===== config.mk =====
export PLATFORM = asap7
export DESIGN_NAME = req_conditioner
export DESIGN_NICKNAME = d
export VERILOG_FILES = /design/src/rtl/req_cond_pkg.sv /design/src/rtl/sync_chain.sv /design/src/rtl/req_conditioner.sv
export SDC_FILE = /design/constraint.sdc
export NUM_CORES = 1
export LEC_CHECK = 0
export BUFFER_PORTS_ARGS = -buffer_cell BUFx4_ASAP7_75t_R
export CORE_AREA = 1.2 1.2 5.3 5.5
export CORNER = TC
export DETAILED_ROUTE_END_ITERATION = 6
export DIE_AREA = 0 0 6.5 6.7
export PLACE_DENSITY_LB_ADDON = 0.05
export RECOVER_POWER = 50
export SLEW_MARGIN = 20
export SYNTH_ARGS = -nofsm -noshare
export SYNTH_HDL_FRONTEND = slang
export SYNTH_SLANG_ARGS = --single-unit

===== constraint.sdc =====
# times in ps, capacitances in fF
create_clock -name clk -period 200 [get_ports clk]
set_clock_uncertainty 5 [all_clocks]
set_input_delay 10 -clock clk [delete_from_list [all_inputs] [get_ports clk]]
set_output_delay 10 -clock clk [all_outputs]
set_load 0.5 [all_outputs]

===== src/rtl/req_cond_pkg.sv =====
// rtl/req_cond_pkg.sv - shared types, range limits and width helper for req_conditioner
// Purpose: FSM state encoding, legal parameter minimums and counter width helper.
// Ports: none (package).
package req_cond_pkg;

  typedef enum logic [1:0] {
    IDLE    = 2'b00,
    PRESS   = 2'b01,
    HELD    = 2'b10,
    RELEASE = 2'b11
  } state_t;

  localparam int MIN_SYNC_STAGES     = 2;
  localparam int MIN_DEBOUNCE_CYCLES = 1;
  localparam int MIN_REPEAT_PERIOD   = 2;

  // Wide enough to hold the larger of the debounce and repeat terminal counts.
  function automatic int cnt_width(input int debounce, input int repeat_period);
    return $clog2((debounce > repeat_period) ? debounce : repeat_period) + 1;
  endfunction

endpackage


===== src/rtl/sync_chain.sv =====
// rtl/sync_chain.sv - multi-flop synchroniser for one asynchronous bit
// Purpose: brings an asynchronous level into the clk domain.
// Ports:
//   clk  in  clock
//   rst  in  synchronous active-high reset, clears every stage
//   d    in  asynchronous input level
//   q    out last synchroniser stage
module sync_chain #(
  parameter int STAGES = 2
) (
  input  logic clk,
  input  logic rst,
  input  logic d,
  output logic q
);

  logic [STAGES-1:0] ff;

  always_ff @(posedge clk) begin
    if (rst) begin
      ff <= '0;
    end else begin
      ff <= {ff[STAGES-2:0], d};
    end
  end

  assign q = ff[STAGES-1];

endmodule


===== src/rtl/req_conditioner.sv =====
// rtl/req_conditioner.sv - synchronise, debounce and pulse-convert a raw request line
// Purpose: turns a bouncy asynchronous request into one req_pulse per accepted press.
// Optional feature: define REQ_AUTOREPEAT_EN to emit repeat pulses every
//   REPEAT_PERIOD cycles while the request stays held.
// Ports:
//   clk        in  clock
//   rst        in  synchronous active-high reset
//   raw_in     in  asynchronous raw request level
//   req_pulse  out one-cycle accepted-press pulse
//   level_out  out debounced registered level
//   busy       out high while a debounce window is open (PRESS or RELEASE)
module req_conditioner
  import req_cond_pkg::*;
#(
  parameter int SYNC_STAGES     = 2,
  parameter int DEBOUNCE_CYCLES = 4,
  parameter int REPEAT_PERIOD   = 16
) (
  input  logic clk,
  input  logic rst,
  input  logic raw_in,
  output logic req_pulse,
  output logic level_out,
  output logic busy
);

  localparam int CNT_W = cnt_width(DEBOUNCE_CYCLES, REPEAT_PERIOD);
  localparam logic [CNT_W-1:0] CNT_LAST = CNT_W'(DEBOUNCE_CYCLES - 1);

  if (SYNC_STAGES < MIN_SYNC_STAGES) begin : g_bad_sync
    $error("req_conditioner: SYNC_STAGES below minimum");
  end
  if (DEBOUNCE_CYCLES < MIN_DEBOUNCE_CYCLES) begin : g_bad_debounce
    $error("req_conditioner: DEBOUNCE_CYCLES below minimum");
  end
  if (REPEAT_PERIOD < MIN_REPEAT_PERIOD) begin : g_bad_repeat
    $error("req_conditioner: REPEAT_PERIOD below minimum");
  end

  logic             s_in;
  state_t           state, state_d;
  logic [CNT_W-1:0] cnt, cnt_d, cnt_sat;
  logic             level_d, pulse_d;

`ifdef REQ_AUTOREPEAT_EN
  localparam logic [CNT_W-1:0] RPT_LAST = CNT_W'(REPEAT_PERIOD - 1);
  logic [CNT_W-1:0] rcnt, rcnt_d;
`endif

  sync_chain #(.STAGES(SYNC_STAGES)) u_sync (
    .clk (clk),
    .rst (rst),
    .d   (raw_in),
    .q   (s_in)
  );

  // The sample that opens a window counts as the first stable cycle (cnt=0),
  // so a window closes once cnt reaches DEBOUNCE_CYCLES-1.
  assign cnt_sat = (cnt == CNT_LAST) ? cnt : cnt + CNT_W'(1);

  always_ff @(posedge clk) begin
    if (rst) begin
      state     <= IDLE;
      cnt       <= '0;
      level_out <= 1'b0;
      req_pulse <= 1'b0;
`ifdef REQ_AUTOREPEAT_EN
      rcnt      <= '0;
`endif
    end else begin
      state     <= state_d;
      cnt       <= cnt_d;
      level_out <= level_d;
      req_pulse <= pulse_d;
`ifdef REQ_AUTOREPEAT_EN
      rcnt      <= rcnt_d;
`endif
    end
  end

  always_comb begin
    state_d = state;
    cnt_d   = cnt;
    level_d = level_out;
    pulse_d = 1'b0;
`ifdef REQ_AUTOREPEAT_EN
    rcnt_d  = rcnt;
`endif
    case (state)
      IDLE: begin
        if (s_in) begin
          // A one-cycle window is already satisfied by the opening sample.
          if (DEBOUNCE_CYCLES == 1) begin
            state_d = HELD;
            level_d = 1'b1;
            pulse_d = 1'b1;
`ifdef REQ_AUTOREPEAT_EN
            rcnt_d  = '0;
`endif
          end else begin
            state_d = PRESS;
            cnt_d   = '0;
          end
        end
      end
      PRESS: begin
        if (!s_in) begin
          state_d = IDLE;
        end else if (cnt_sat == CNT_LAST) begin
          state_d = HELD;
          level_d = 1'b1;
          pulse_d = 1'b1;
`ifdef REQ_AUTOREPEAT_EN
          rcnt_d  = '0;
`endif
        end else begin
          cnt_d = cnt_sat;
        end
      end
      HELD: begin
        if (!s_in) begin
          if (DEBOUNCE_CYCLES == 1) begin
            state_d = IDLE;
            level_d = 1'b0;
          end else begin
            state_d = RELEASE;
            cnt_d   = '0;
          end
        end else begin
`ifdef REQ_AUTOREPEAT_EN
          if (rcnt == RPT_LAST) begin
            pulse_d = 1'b1;
            rcnt_d  = '0;
          end else begin
            rcnt_d = rcnt + CNT_W'(1);
          end
`endif
        end
      end
      RELEASE: begin
        if (s_in) begin
          state_d = HELD;
`ifdef REQ_AUTOREPEAT_EN
          rcnt_d  = '0;
`endif
        end else if (cnt_sat == CNT_LAST) begin
          state_d = IDLE;
          level_d = 1'b0;
        end else begin
          cnt_d = cnt_sat;
        end
      end
      default: state_d = IDLE;
    endcase
  end

  assign busy = (state == PRESS) || (state == RELEASE);

endmodule


After elaboration in Yosys (flattened, before gate mapping)
Cells that the tools add are included.

word-level totals
  bits in latches = 0
  bits in writable memories = 0
  memories kept = 0
  memory bits (read-only) = 0
  bits in registers = 11
  logic and storage cells = 48
  bits of input ports = 3

cells by class
  add/subtract/negate cells = 1
  reduce and logical (&&, ||, !) cells = 7
  multiply operators = 0
  equal/unequal tests = 13
  multiplexer cells = 20
  bitwise gates (word level) = 2
  div/mod/pow operators = 0
  shift-type cells = 0
  magnitude comparators = 0

operator list
  kind                                                                      number
  5-bit 2-to-1 mux                                                          6
  5-bit one-hot mux with 4 select lines                                     1
  2-bit 2-to-1 mux                                                          6
  5-bit by 2-bit == test with 1-bit output (second input constant)          2
  2-bit inequality test (second input constant)                             4
  2-bit one-hot mux with 4 select lines                                     1
  4-bit AND reduction                                                       2
  5-bit by 1-bit adder with 5-bit output (second input constant)            1
  1-bit 2-to-1 mux                                                          5
  5-bit AND reduction                                                       1
  2-bit == test (second input constant)                                     2
  2-bit by 1-bit inequality test with 1-bit output (second input constant)  2
  3-bit by 2-bit inequality test with 1-bit output (second input constant)  1
  3-bit inequality test (second input constant)                             1
  3-bit OR reduction                                                        1
  2-bit by 1-bit == test with 1-bit output (second input constant)          1
  2-bit zero test                                                           1
  1-bit NOT                                                                 2
  1-bit one-hot mux with 2 select lines                                     1
  2-bit nonzero test                                                        1
  1-bit logical OR                                                          1

Longest topological paths before layout
Gate-level depths: netlist of the first run.

  depth in word-level cells = 6
  gate-level depth with buffers = 5
  gate-level depth less buffers = 4

Hierarchy
From an unflattened synthesis of the first run, not the netlist that was laid out.

unflattened totals
  cell total of the unflattened synthesis = 59
  area total of the unflattened synthesis = 7.654 um^2

modules (own cells, without submodules)
  module           times used  cells each  area an instance (um^2)  sequential area each (um^2)
  req_conditioner  1           53          6.736                    2.624
  sync_chain       1           6           0.919                    0.583

Least setup slack after synthesis of the first run
No wires, ideal clock.

  kind = register to register
  start = register u_sync.ff[1]
  end = register cnt[4]
  path buffers = 0
  arrival time = 182.5 ps
  stages on the path, launching flop included = 5
  period minus slack after synthesis = 208.6 ps
  setup slack = -8.6 ps
  path through = DFFHQNx1 > XNOR2x2 > OR4x1 > AO21x1 > AOI21x1

between the ends
  word-level cells in the longest chain between the ends = 2
  elaborated cells on any way between the ends = 5
  classes of those cells = 4 x eq/ne; 1 x reduce/logical

RTL lines
  what                                                                                                 line                   RTL
  start, declared                                                                                      sync_chain.sv:17       logic [STAGES-1:0] ff;
  start signal, assigned                                                                               sync_chain.sv:23       ff <= {ff[STAGES-2:0], d};
  2-bit by 1-bit inequality test with 1-bit output (no line) or 2-bit inequality test (tied branches)  n/a
  4-bit AND reduction (no line) (*)                                                                    n/a
  end signal, assigned                                                                                 req_conditioner.sv:72  cnt <= cnt_d;
  end, declared                                                                                        req_conditioner.sv:42  logic [CNT_W-1:0] cnt, cnt_d, cnt_sat;

Mark *: on every way between the ends. The rest lies on a longest branch, timed or not.
A chain may end at the register's enable or synchronous reset.

Worst setup path in the final report of the first run
  start = register state[1]
  end = register cnt[4]

between the ends
  word-level cells in the longest chain between the ends = 3
  elaborated cells on any way between the ends = 10
  classes of those cells = 7 x eq/ne; 1 x mux; 2 x reduce/logical

RTL lines
  what                                                                                                 line                   RTL
  start, declared                                                                                      req_conditioner.sv:41  state_t state, state_d;
  start signal, assigned                                                                               req_conditioner.sv:71  state <= state_d;
  2-bit == test, or another cell as far along                                                          req_conditioner.sv:89  case (state)
  2-bit inequality test (no line) or 2-bit by 1-bit inequality test with 1-bit output (tied branches)  n/a
  4-bit AND reduction (no line)                                                                        n/a

Several ways; a longest one is shown, not always the timed one.

==> key figures, run 1 <==
Setup path
  – Critical path data arrival time: 224 ps
  – Crit path kind: flip-flop to flip-flop
  – CP Cell Sequence: XNOR2x2 -> OR4x1 -> AO21x1 -> AOI21x1
  – Setup crit end kind: flip-flop
  – Worst-path fanout max: 4
  – Bufs and invs on worst path: 0
  – Reg2reg path depth: 4
  – WP data required: about 220 ps
  – Stages on worst setup path: 4
  – Highest cell delay on the worst timing path: approximately 67 ps
  – Crit path launch type: flip-flop
  – CP delay by family, top: flip-flops
  – CP max stage cell: DFFHQNx1

Final layout
  – Layout Nets: between 80 and 90
  – Design area: around 10 sq um
  – Area delta synth->final: 30.5%
  – Fraction of layout cells with a size suffix above 1: roughly 33%
  – Final core utilization: between 60 and 70%
  – Diodes inserted: 0

CTS
  – CTS tree: built
  – Clk Latency, worst-skew pair: between 40 and 50 ps
  – Htree depth: 1
  – Clk root buf: BUFx2
  – Clk buf depth: 2
  – CTS Buf Count: 3
  – Num Clock Sinks: 11
  – Clk slew on worst S/H paths: about 20 ps

STA
  – Fin crit period: ~200 ps
  – Final Max Slew Viols: 0
  – Fmax: around 5 GHz
  – Worst slew pin tran: roughly 47 ps
  – Final worst slack: -0.139 ps
  – Slew HR: 85.3%
  – Final period util: 100%
  – Final Hold Viols: 0
  – Worst hold slack: approximately 0.23 ps
  – Unrepaired setup endpoints after global routing: true
  – Final setup violation count: 1

Route
  – # DRC: 0
  – Total Wirelength: ~130 microns
  – ANT nets after route: 0
  – First drt pass iteration count: 2
  – Starting DRT DRC Count: 13
  – Via count: between 500 and 600
  – Wire length per cell: ~1.1 microns
  – Vias/cell: between 5 and 6

Synth
  – Synthesized flop and latch total: 11
  – FFs w/ async S/R, synth: 0%
  – Most common cell in the synthesized netlist: INVx1
  – Largest cells by area after synthesis: DFFHQNx1 40%, INVx1 6.6%, AO21x1 5.5%
  – Main flop type after synthesis: DFFHQNx1
  – Syn Area/Cell: roughly 0.12 sq um
  – Top post-synthesis cells by count: 12 x INVx1, 11 x DFFHQNx1, 5 x AO21x1
  – Sequential share of the synthesized area: between 40 and 50%
  – Yosys warns: 1
  – Post-synth cell types: 21
  – Syn_nets: 67
  – Cell taking the most area after synthesis: DFFHQNx1
  – Synth top area share: roughly two fifths
  – Mapped Area: 7.98 sq um
  – Synth Instances: 64

Floorplan
  – DIE AREA: about 44 sq um
  – Die W: 6.50 microns
  – Die Span Y: 6.70 microns
  – Num ports: 6
  – Core outline area: roughly 16 sq um
  – Row count: 15
  – Starting Density: between 40% and 50%

Placement
  – GP Congestion: around 0.49
  – Setup WS pre-CTS: -2.70 ps
  – I/O Buffers: 5
  – Placed cell areas: between 9 and 10 sq um
  – DPL Wire Length: just under 100 microns

Pwr
  – Clock network power share: approximately a third
  – Max rail drop VDD: approximately 3900 uV
  – Switch Pwr: 26.5 uW
  – Sw Share: 22.2%
  – Internal: 92.8 uW
  – Power density over the cells: between 10000 and 15000 nW/um^2
  – Sequential share of power: a little under three fifths
  – Leak: approximately 0.010 uW
  – Power share of the combinational group: between 8 and 9%

Global route
  – First-pass GRT wire length: roughly 220 microns
  – All-Layer GR Usage: 4.12%
  – Grt total ovfl: 0
  – Largest net degree at the start of global routing: 9
  – Vias in the first global route: between 500 and 600

Worst hold path
  – Hold path depth: 3
  – Min-delay worst type: input port to flip-flop

Status
  – Outcome: finished with violations
  – Failing checks: setup timing

Flow run
  – Max capacitance violation total: 0
power groups by stage:
| stage | Sequential, uW | Combinational, uW | Clock [uW] |
|---|---|---|---|
| finish | 67.5 | 10.5 | 41.3 |
| global route | 67.6 | 11.1 | 44.4 |
| CTS | 67.5 | 10.6 | 41.9 |
| detailed placement | 70.1 | 9.61 | 0 |
| global placement | 70.1 | 9.62 | 0 |
| floorplan | 70.1 | 5.85 | 0 |
layout by cell type (no fill, tap or decap), drive strengths merged:
| cell | n |
|---|---|
| AND3 | 4 |
| AOI21 | 3 |
| OA211 | 1 |
| XNOR2 | 1 |
| XOR2 | 1 |
| AND4 | 2 |
| BUF | 21 |
| DFFHQN | 11 |
| NOR2 | 3 |
| OR4 | 3 |
| AO21 | 5 |
| AO221 | 1 |
| NAND3 | 1 |
| OR3 | 3 |
| AND2 | 3 |
| AO32 | 3 |
| NAND2 | 2 |
| INV | 12 |
| OAI21 | 2 |
path summary, 6_finish.rpt:
check | startpoint | endpoint | slack, ps
worst max-delay path | state[1] | cnt[4] | -0.1
worst min-delay path | rst | level_out | 0.2
worst max register to register | state[1] | cnt[4] | -0.1
worst min register to register | u_sync.ff[0] | u_sync.ff[1] | 45
layout make-up:
class / count / area (sq um)
Clock buffer: 4 / 0.292
Fill cell: 86 / 5.99
Inverter: 12 / 0.525
Multi-Input combinational cell: 38 / 3.99
Sequential cell: 11 / 3.21
Tap cell: 30 / 0.875
Timing Repair Buffer: 17 / 1.52
worst register-to-register path, delay by kind of cell (launching register included):
kind            cells  stage delay [ps]
simple gates        1               38
compound gates      2               35
flops               1               67
xor+xnor            1               44
per-layer routing:
layer | vias to the layer above | wire (microns) | track usage [%]
M1 | 254 | - | -
M2 | 296 | 55 | 8.81
M3 | 33 | 56 | 7.09
M4 | 5 | 10 | 2.23
M5 | 0 | 4 | 2.26
M6 | 0 | 0 | 0
M7 | - | 0 | 0
through the flow:
step                      setup TNS, ps  total power, uW  cells
after detailed placement          -2.70             79.7    104
after floorplan                   -8.37             76.0     64
final                            -0.139              119    112
after global routing              -3.63              123    112
after CTS                             0              120    111
after global placement           -0.576             79.7    104
state kept, by name, summed over array words and instances, names as in the netlist:
name	cells
cnt	5
level_out	1
req_pulse	1
state	2
u_sync.ff	2
what timing repair did:
| item | in CTS | in global routing |
|---|---|---|
| hold buffers | 3 | 0 |
| setup buffers | 0 | 1 |
| resized for setup | 0 | 0 |
| setup endpoints to repair | 0 | 1 |
| hold endpoints to repair | 4 | 0 |
kinds of logic (layout without fill, tap and decap cells):
family,count (synthesis),in the layout,synth area share [%]
flip-flops,11,11,40.2
XOR/XNOR,2,2,4.02
buffers and inverters,15,33,10.4
AND/OR/NAND/NOR,21,21,24.9
AO/OA/AOI/OAI,15,15,20.5
No activity file was read; power rests on OpenSTA's default activity.
==> inputs of run 2 (changes only) <==
ABC_AREA = 1   (was unset)
CORE_AREA = unset   (was 1.2 1.2 5.3 5.5)
CORE_MARGIN = 1.2   (was unset)
CORE_UTILIZATION = 51   (was unset)
DIE_AREA = unset   (was 0 0 6.5 6.7)
==> run 2 against run 1 <==
Effect of this change: synthesized area rose by 23%; critical endpoint is now cnt[0]; die area up 5.8%; the run ends with hold timing, setup timing unresolved; final cell count increased by 20%; fmax is 23% lower; power shrank 1.2%.
==> key figures, run 2 <==
Status
  – Outcome: finished with violations
  – Failing checks: hold timing, setup timing

Flow run
  – Max capacitance violation total: 0

Global route
  – M4 Usage GRT: under 10%
  – Largest net degree at the start of global routing: 10
  – First-pass GRT wire length: 273 microns
  – M2 Usage GRT: under 10%
  – Vias in the first global route: about 700
  – Grt total ovfl: 0
  – Layer with the highest usage: M3
  – M3 Use GR: 10.7%
  – All-Layer GR Usage: approximately 4.9%

CTS
  – Clk Latency, worst-skew pair: between 40 and 50 ps
  – PostCTS Resize Cnt: 0
  – Num Clock Sinks: 11
  – Clk slew on worst S/H paths: roughly 23 ps
  – Clk root buf: BUFx2
  – CTS tree: built
  – Clk buf depth: 2
  – Hold-fix buffers, CTS: 2
  – CTS Buf Count: 3
  – Htree depth: 1

Setup path
  – Crit path kind: flip-flop to flip-flop
  – Worst Setup SP: cnt[1]
  – Worst-path fanout max: 8
  – Setup crit end kind: flip-flop
  – Critical path data arrival time: ~290 ps
  – WP data required: ~230 ps
  – Critical R2R Launch: cnt[1]
  – Crit path launch type: flip-flop

Route
  – M4 Wirelength: around 9 microns
  – # DRC: 0
  – Wire length on M3: a little over 80 microns
  – Vias/cell: slightly above 5
  – ANT nets after route: 0
  – Total Wirelength: between 150 and 200 microns
  – Wire length per cell: between 1 and 1.5 microns
  – Starting DRT DRC Count: 8
  – M2 wire length: approximately 64 microns
  – First drt pass iteration count: 4
  – Via count: 675

Final layout
  – Commonest non-fill, non-tap cells in the layout: 19 x BUFx3, 11 x DFFHQNx1, 10 x INVx1
  – Fillers: 92
  – Top Registers: cnt: 5 flops, state: 2 flops, u_sync.ff: 2 flops
  – Flip-flop count of the largest register after layout: 5
  – Top reg by flops: cnt
  – Area delta synth->final: 35.5%
  – Most common cell after layout, fill and taps aside: BUFx3
  – Final core utilization: about three quarters
  – Diodes inserted: 0
  – Layout Nets: about 110
  – Fraction of layout cells with a size suffix above 1: 45.2%

STA
  – Fin crit period: 261 ps
  – Unrepaired setup endpoints after global routing: true
  – Worst slew pin tran: around 57 ps
  – Final Hold Viols: 7
  – Fmax: ~3.8 GHz
  – Final worst slack: -60.7 ps
  – Final setup violation count: 9
  – Setup TNS: -492 ps
  – Final Max Slew Viols: 0
  – Slew HR: approximately 82%
  – Worst hold slack: -12.9 ps
  – Final period util: 130%

Synth
  – Synthesized flop and latch total: 11
  – Main flop type after synthesis: DFFHQNx1
  – Sequential share of the synthesized area: approximately a third
  – Cell taking the most area after synthesis: DFFHQNx1
  – Most common cell in the synthesized netlist: DFFHQNx1
  – Synth Instances: 75
  – Largest cells by area after synthesis: DFFHQNx1 33%, NAND3x1 13%, AOI21x1 8.3%
  – Mapped Area: ~10 sq um
  – Yosys warns: 1
  – Top post-synthesis cells by count: 11 x DFFHQNx1, 10 x INVx1, 8 x NAND3x1
  – Post-synth cell types: 23
  – FFs w/ async S/R, synth: 0%
  – Synth top area share: 32.6%
  – Syn Area/Cell: between 0.1 and 0.15 sq um
  – Syn_nets: between 70 and 80

Floorplan
  – Core outline area: approximately 17 sq um
  – Starting Density: 56.2%
  – Row count: 15
  – Die W: about 6.8 microns
  – Num ports: 6
  – Die Span Y: between 6 and 7 microns
  – DIE AREA: approximately 46 sq um

Pwr
  – Max rail drop VDD: between 3000 and 4000 uV
  – Power density over the cells: around 8900 nW/um^2
  – Leak: approximately 0.015 uW

Placement
  – DPL Wire Length: ~120 microns
  – GP Congestion: approximately 0.48
  – I/O Buffers: 5
  – Setup WS pre-CTS: -73.3 ps

Worst hold path
  – Hold Startpoint: rst
  – Min-delay worst type: input port to flip-flop
-- run 2: power breakdown --
| group | internal (uW) | leakage [uW] | switching, uW |
|---|---|---|---|
| Clock | 20.3 | 0.000273 | 22.8 |
| Combinational | 4.17 | 0.0122 | 4.65 |
| Sequential | 65.5 | 0.00242 | 0.496 |
| Total | 89.9 | 0.0149 | 27.9 |
-- run 2: per-stage QoR --
step	std cells	power, uW	hold WS, ps	area (sq um)
CTS	133	118	-13.3	13.2
global route	134	122	-14.0	13.3
detailed placement	124	76.6	34.8	12.5
finish	134	118	-12.9	13.3
global placement	124	76.4	34.2	12.5
floorplan	75	74.4	12.0	9.83
-- run 2: kinds of logic (layout without fill, tap and decap cells) --
family                    Yosys count  in the layout  synth area share, %
AOI/OAI and AO/OA                  14             14                 15.9
and+or+nand+nor                    34             34                 39.9
xor gates and xnor gates            3              3                 5.04
DFF                                11             11                 32.6
buffers and inverters              13             42                 6.53
-- run 2: area by class of cell --
class	instances	area [sq um]	area share, %
multi-input cells	51	5.98	44.9
repair buffers	27	2.46	18.5
well taps	30	0.875	6.57
inverters	11	0.496	3.72
clock buffers	4	0.292	2.19
flip-flops and latches	11	3.21	24.1
-- run 2: path summary, 6_finish.rpt --
path	endpoint	slack [ps]	cells past startpoint
max	cnt[0]	-61	7
min	cnt[2]	-13	2
max reg2reg	cnt[0]	-61	7
min reg2reg	u_sync.ff[1]	59	2
-- run 2: routing by layer --
| layer | up-vias | part of all wire (%) |
|---|---|---|
| M1 | 296 | - |
| M2 | 354 | 41 |
| M3 | 19 | 51 |
| M4 | 6 | 5.7 |
| M5 | 0 | 1.3 |
| M6 | 0 | 0 |
| M7 | - | 0 |
-- run 2: repair_timing --
item / CTS / global route
hold endpoints to repair: 9 / 7
setup buffers: 3 / 1
endpoints found under the setup margin: 9 / 10
pin swaps: 6 / 5
-- run 2: worst max-delay path, cell delays in order (launching register included) --
cell,delay [ps]
DFFHQNx1,74
NOR3x1,34
XOR2x2,42
OR2x6,22
OAI21x1,11
BUFx6f,24
OR2x2,26
AOI21x1,11
==> inputs of run 3 (changes only) <==
CELL_PAD_IN_SITES_DETAIL_PLACEMENT = 1   (was unset)
CELL_PAD_IN_SITES_GLOBAL_PLACEMENT = 1   (was unset)
CORE_UTILIZATION = 41   (was 51)
SETUP_SLACK_MARGIN = 15.0   (was unset)
==> run 3 against run 2 <==
Effect of this change: the run still ends with hold timing, setup timing unresolved; sequential share of layout area shrank 0.72 points; sequential cell count is the same; final cell count grew 4.5%; global-route usage shrank 0.17 points; fmax is essentially flat; hold slack lost 0.85 ps; clock power grew 1%; worst setup slack gained 0.25 ps; routed wire length grew 11%; count of clock-buffer cells in the layout is the same; register-to-register slack is essentially flat; power grew 1.2%.
==> key figures, run 3 (synthesis gave the netlist of run 2 again) <==
CTS
  – Clk Latency, worst-skew pair: 41 ps
  – Clk buf depth: 2
  – Num Clock Sinks: 11
  – Clk root buf: BUFx2
  – Clk slew on worst S/H paths: between 20 and 25 ps
  – Hold-fix buffers, CTS: 2
  – CTS tree: built
  – Htree depth: 1
  – CTS Buf Count: 3

Final layout
  – Area delta synth->final: 39.6%
  – Commonest non-fill, non-tap cells in the layout: 20 x BUFx3, 11 x DFFHQNx1, 9 x INVx1
  – Flip-flop count of the largest register after layout: 5
  – Layout Nets: 110
  – Fraction of layout cells with a size suffix above 1: a little under half
  – Diodes inserted: 0
  – Top reg by flops: cnt
  – Fillers: roughly 180
  – FF/Latch Area: between 3 and 4 sq um
  – Design area: approximately 14 sq um
  – Most common cell after layout, fill and taps aside: BUFx3
  – Top Registers: cnt: 5 flops, state: 2 flops, u_sync.ff: 2 flops
  – Area of the multi-input gates: approximately 6 sq um

Route
  – ANT nets after route: 0
  – Wire length per cell: roughly 1.3 microns
  – First drt pass iteration count: 2
  – Vias/cell: between 4 and 5
  – Total Wirelength: between 150 and 200 microns
  – Starting DRT DRC Count: 15
  – Via count: a little under 700
  – # DRC: 0

Pwr
  – Max rail drop VDD: around 4200 uV
  – Leak: 0.0156 uW
  – Sequential share of power: between 50 and 60%
  – Power share of the combinational group: between 8 and 9%
  – Internal: roughly 91 uW
  – Power density over the cells: 8700 nW/um^2
  – Clock network power share: between 30 and 40%
  – Sw Share: 24.1%
  – Switch Pwr: 28.8 uW

STA
  – Slew HR: between 80 and 90%
  – Fin crit period: roughly 260 ps
  – Fmax: about 3.8 GHz
  – Worst slew pin tran: 55.1 ps
  – Final period util: 130%
  – Unrepaired setup endpoints after global routing: true
  – Final Hold Viols: 7
  – Worst hold slack: -13.7 ps
  – Final worst slack: -60.4 ps
  – Final Max Slew Viols: 0
  – Final setup violation count: 9

Floorplan
  – Die W: approximately 7.3 microns
  – DIE AREA: between 50 and 60 sq um
  – Core outline area: 22.1 sq um
  – Starting Density: between 40% and 50%
  – Num ports: 6
  – Row count: 17
  – Die Span Y: around 7.3 microns

Setup path
  – WP data required: 227 ps
  – Crit path kind: flip-flop to flip-flop
  – Crit path launch type: flip-flop
  – Setup crit end kind: flip-flop
  – Reg2reg path depth: 7
  – Critical path data arrival time: approximately 290 ps
  – Worst-path fanout max: 5

Worst hold path
  – Min-delay worst type: input port to flip-flop
  – Hold path depth: 2

Status
  – Failing checks: hold timing, setup timing
  – Outcome: finished with violations

Flow run
  – Max capacitance violation total: 0

Global route
  – Largest net degree at the start of global routing: 10
  – Vias in the first global route: between 700 and 800
  – All-Layer GR Usage: 4.77%
  – Grt total ovfl: 0
  – First-pass GRT wire length: 313 microns

Placement
  – DPL Wire Length: roughly 140 microns
  – Placed cell areas: roughly 13 sq um
  – GP Congestion: roughly 0.48
  – Setup WS pre-CTS: -71.7 ps
  – I/O Buffers: 5
[run 3: per-stage QoR]
stage	utilization, %	cells	power (uW)	setup TNS, ps
after detailed placement	57.4	129	77.0	-558
after CTS	61.7	139	120	-470
final	62.2	140	119	-485
after floorplan	-	75	74.4	-476
after global placement	57.4	129	76.9	-540
after global routing	62.2	140	123	-579
[run 3: path summary, 6_finish.rpt]
path | from | to | slack (ps)
worst max-delay path | cnt[0] | cnt[0] | -60
worst min-delay path | rst | cnt[1] | -14
worst max register to register | cnt[0] | cnt[0] | -60
worst min register to register | u_sync.ff[0] | u_sync.ff[1] | 58
[run 3: layout make-up]
| type | instances | area share (%) |
|---|---|---|
| clock buffers | 4 | 2.13 |
| inverters | 11 | 3.72 |
| multi-input cells | 51 | 43.6 |
| flip-flops and latches | 11 | 23.4 |
| well taps | 34 | 7.23 |
| repair buffers | 29 | 20.0 |
[run 3: routing by layer]
metal  share of wire, %  wire [microns]  GRT usage (%)
M2                   45              79           10.4
M3                   51              89           10.0
M4                  3.4               6           1.62
M5                 0.57               1           1.08
M6                    0               0              0
M7                    0               0              0
[run 3: what timing repair did]
item                                    in CTS  in global routing
gates cloned                                 0                  0
endpoints found under the hold margin        9                  7
pin swaps                                    3                  3
endpoints found under the setup margin      10                 10
gates resized for setup                      3                  1
setup buffers                                4                  1
[run 3: critical path, cell delays in order (launching register included)]
cell	delay [ps]
DFFHQNx1	75
NOR3x1	32
XOR2x2	42
OR2x6	22
OAI21x1	13
BUFx6f	24
OR2x2	25
AOI21x1	11
[run 3: power groups by stage]
stage          combinational (uW)  clock (uW)  sequential [uW]
3_3_place_gp                 8.25           0             68.6
5_1_grt                      10.3        46.6             66.0
4_1_cts                      9.65        43.9             66.0
6_report                     9.71        43.6             66.0
2_1_floorplan                5.74           0             68.7
3_5_place_dp                 8.35           0             68.7
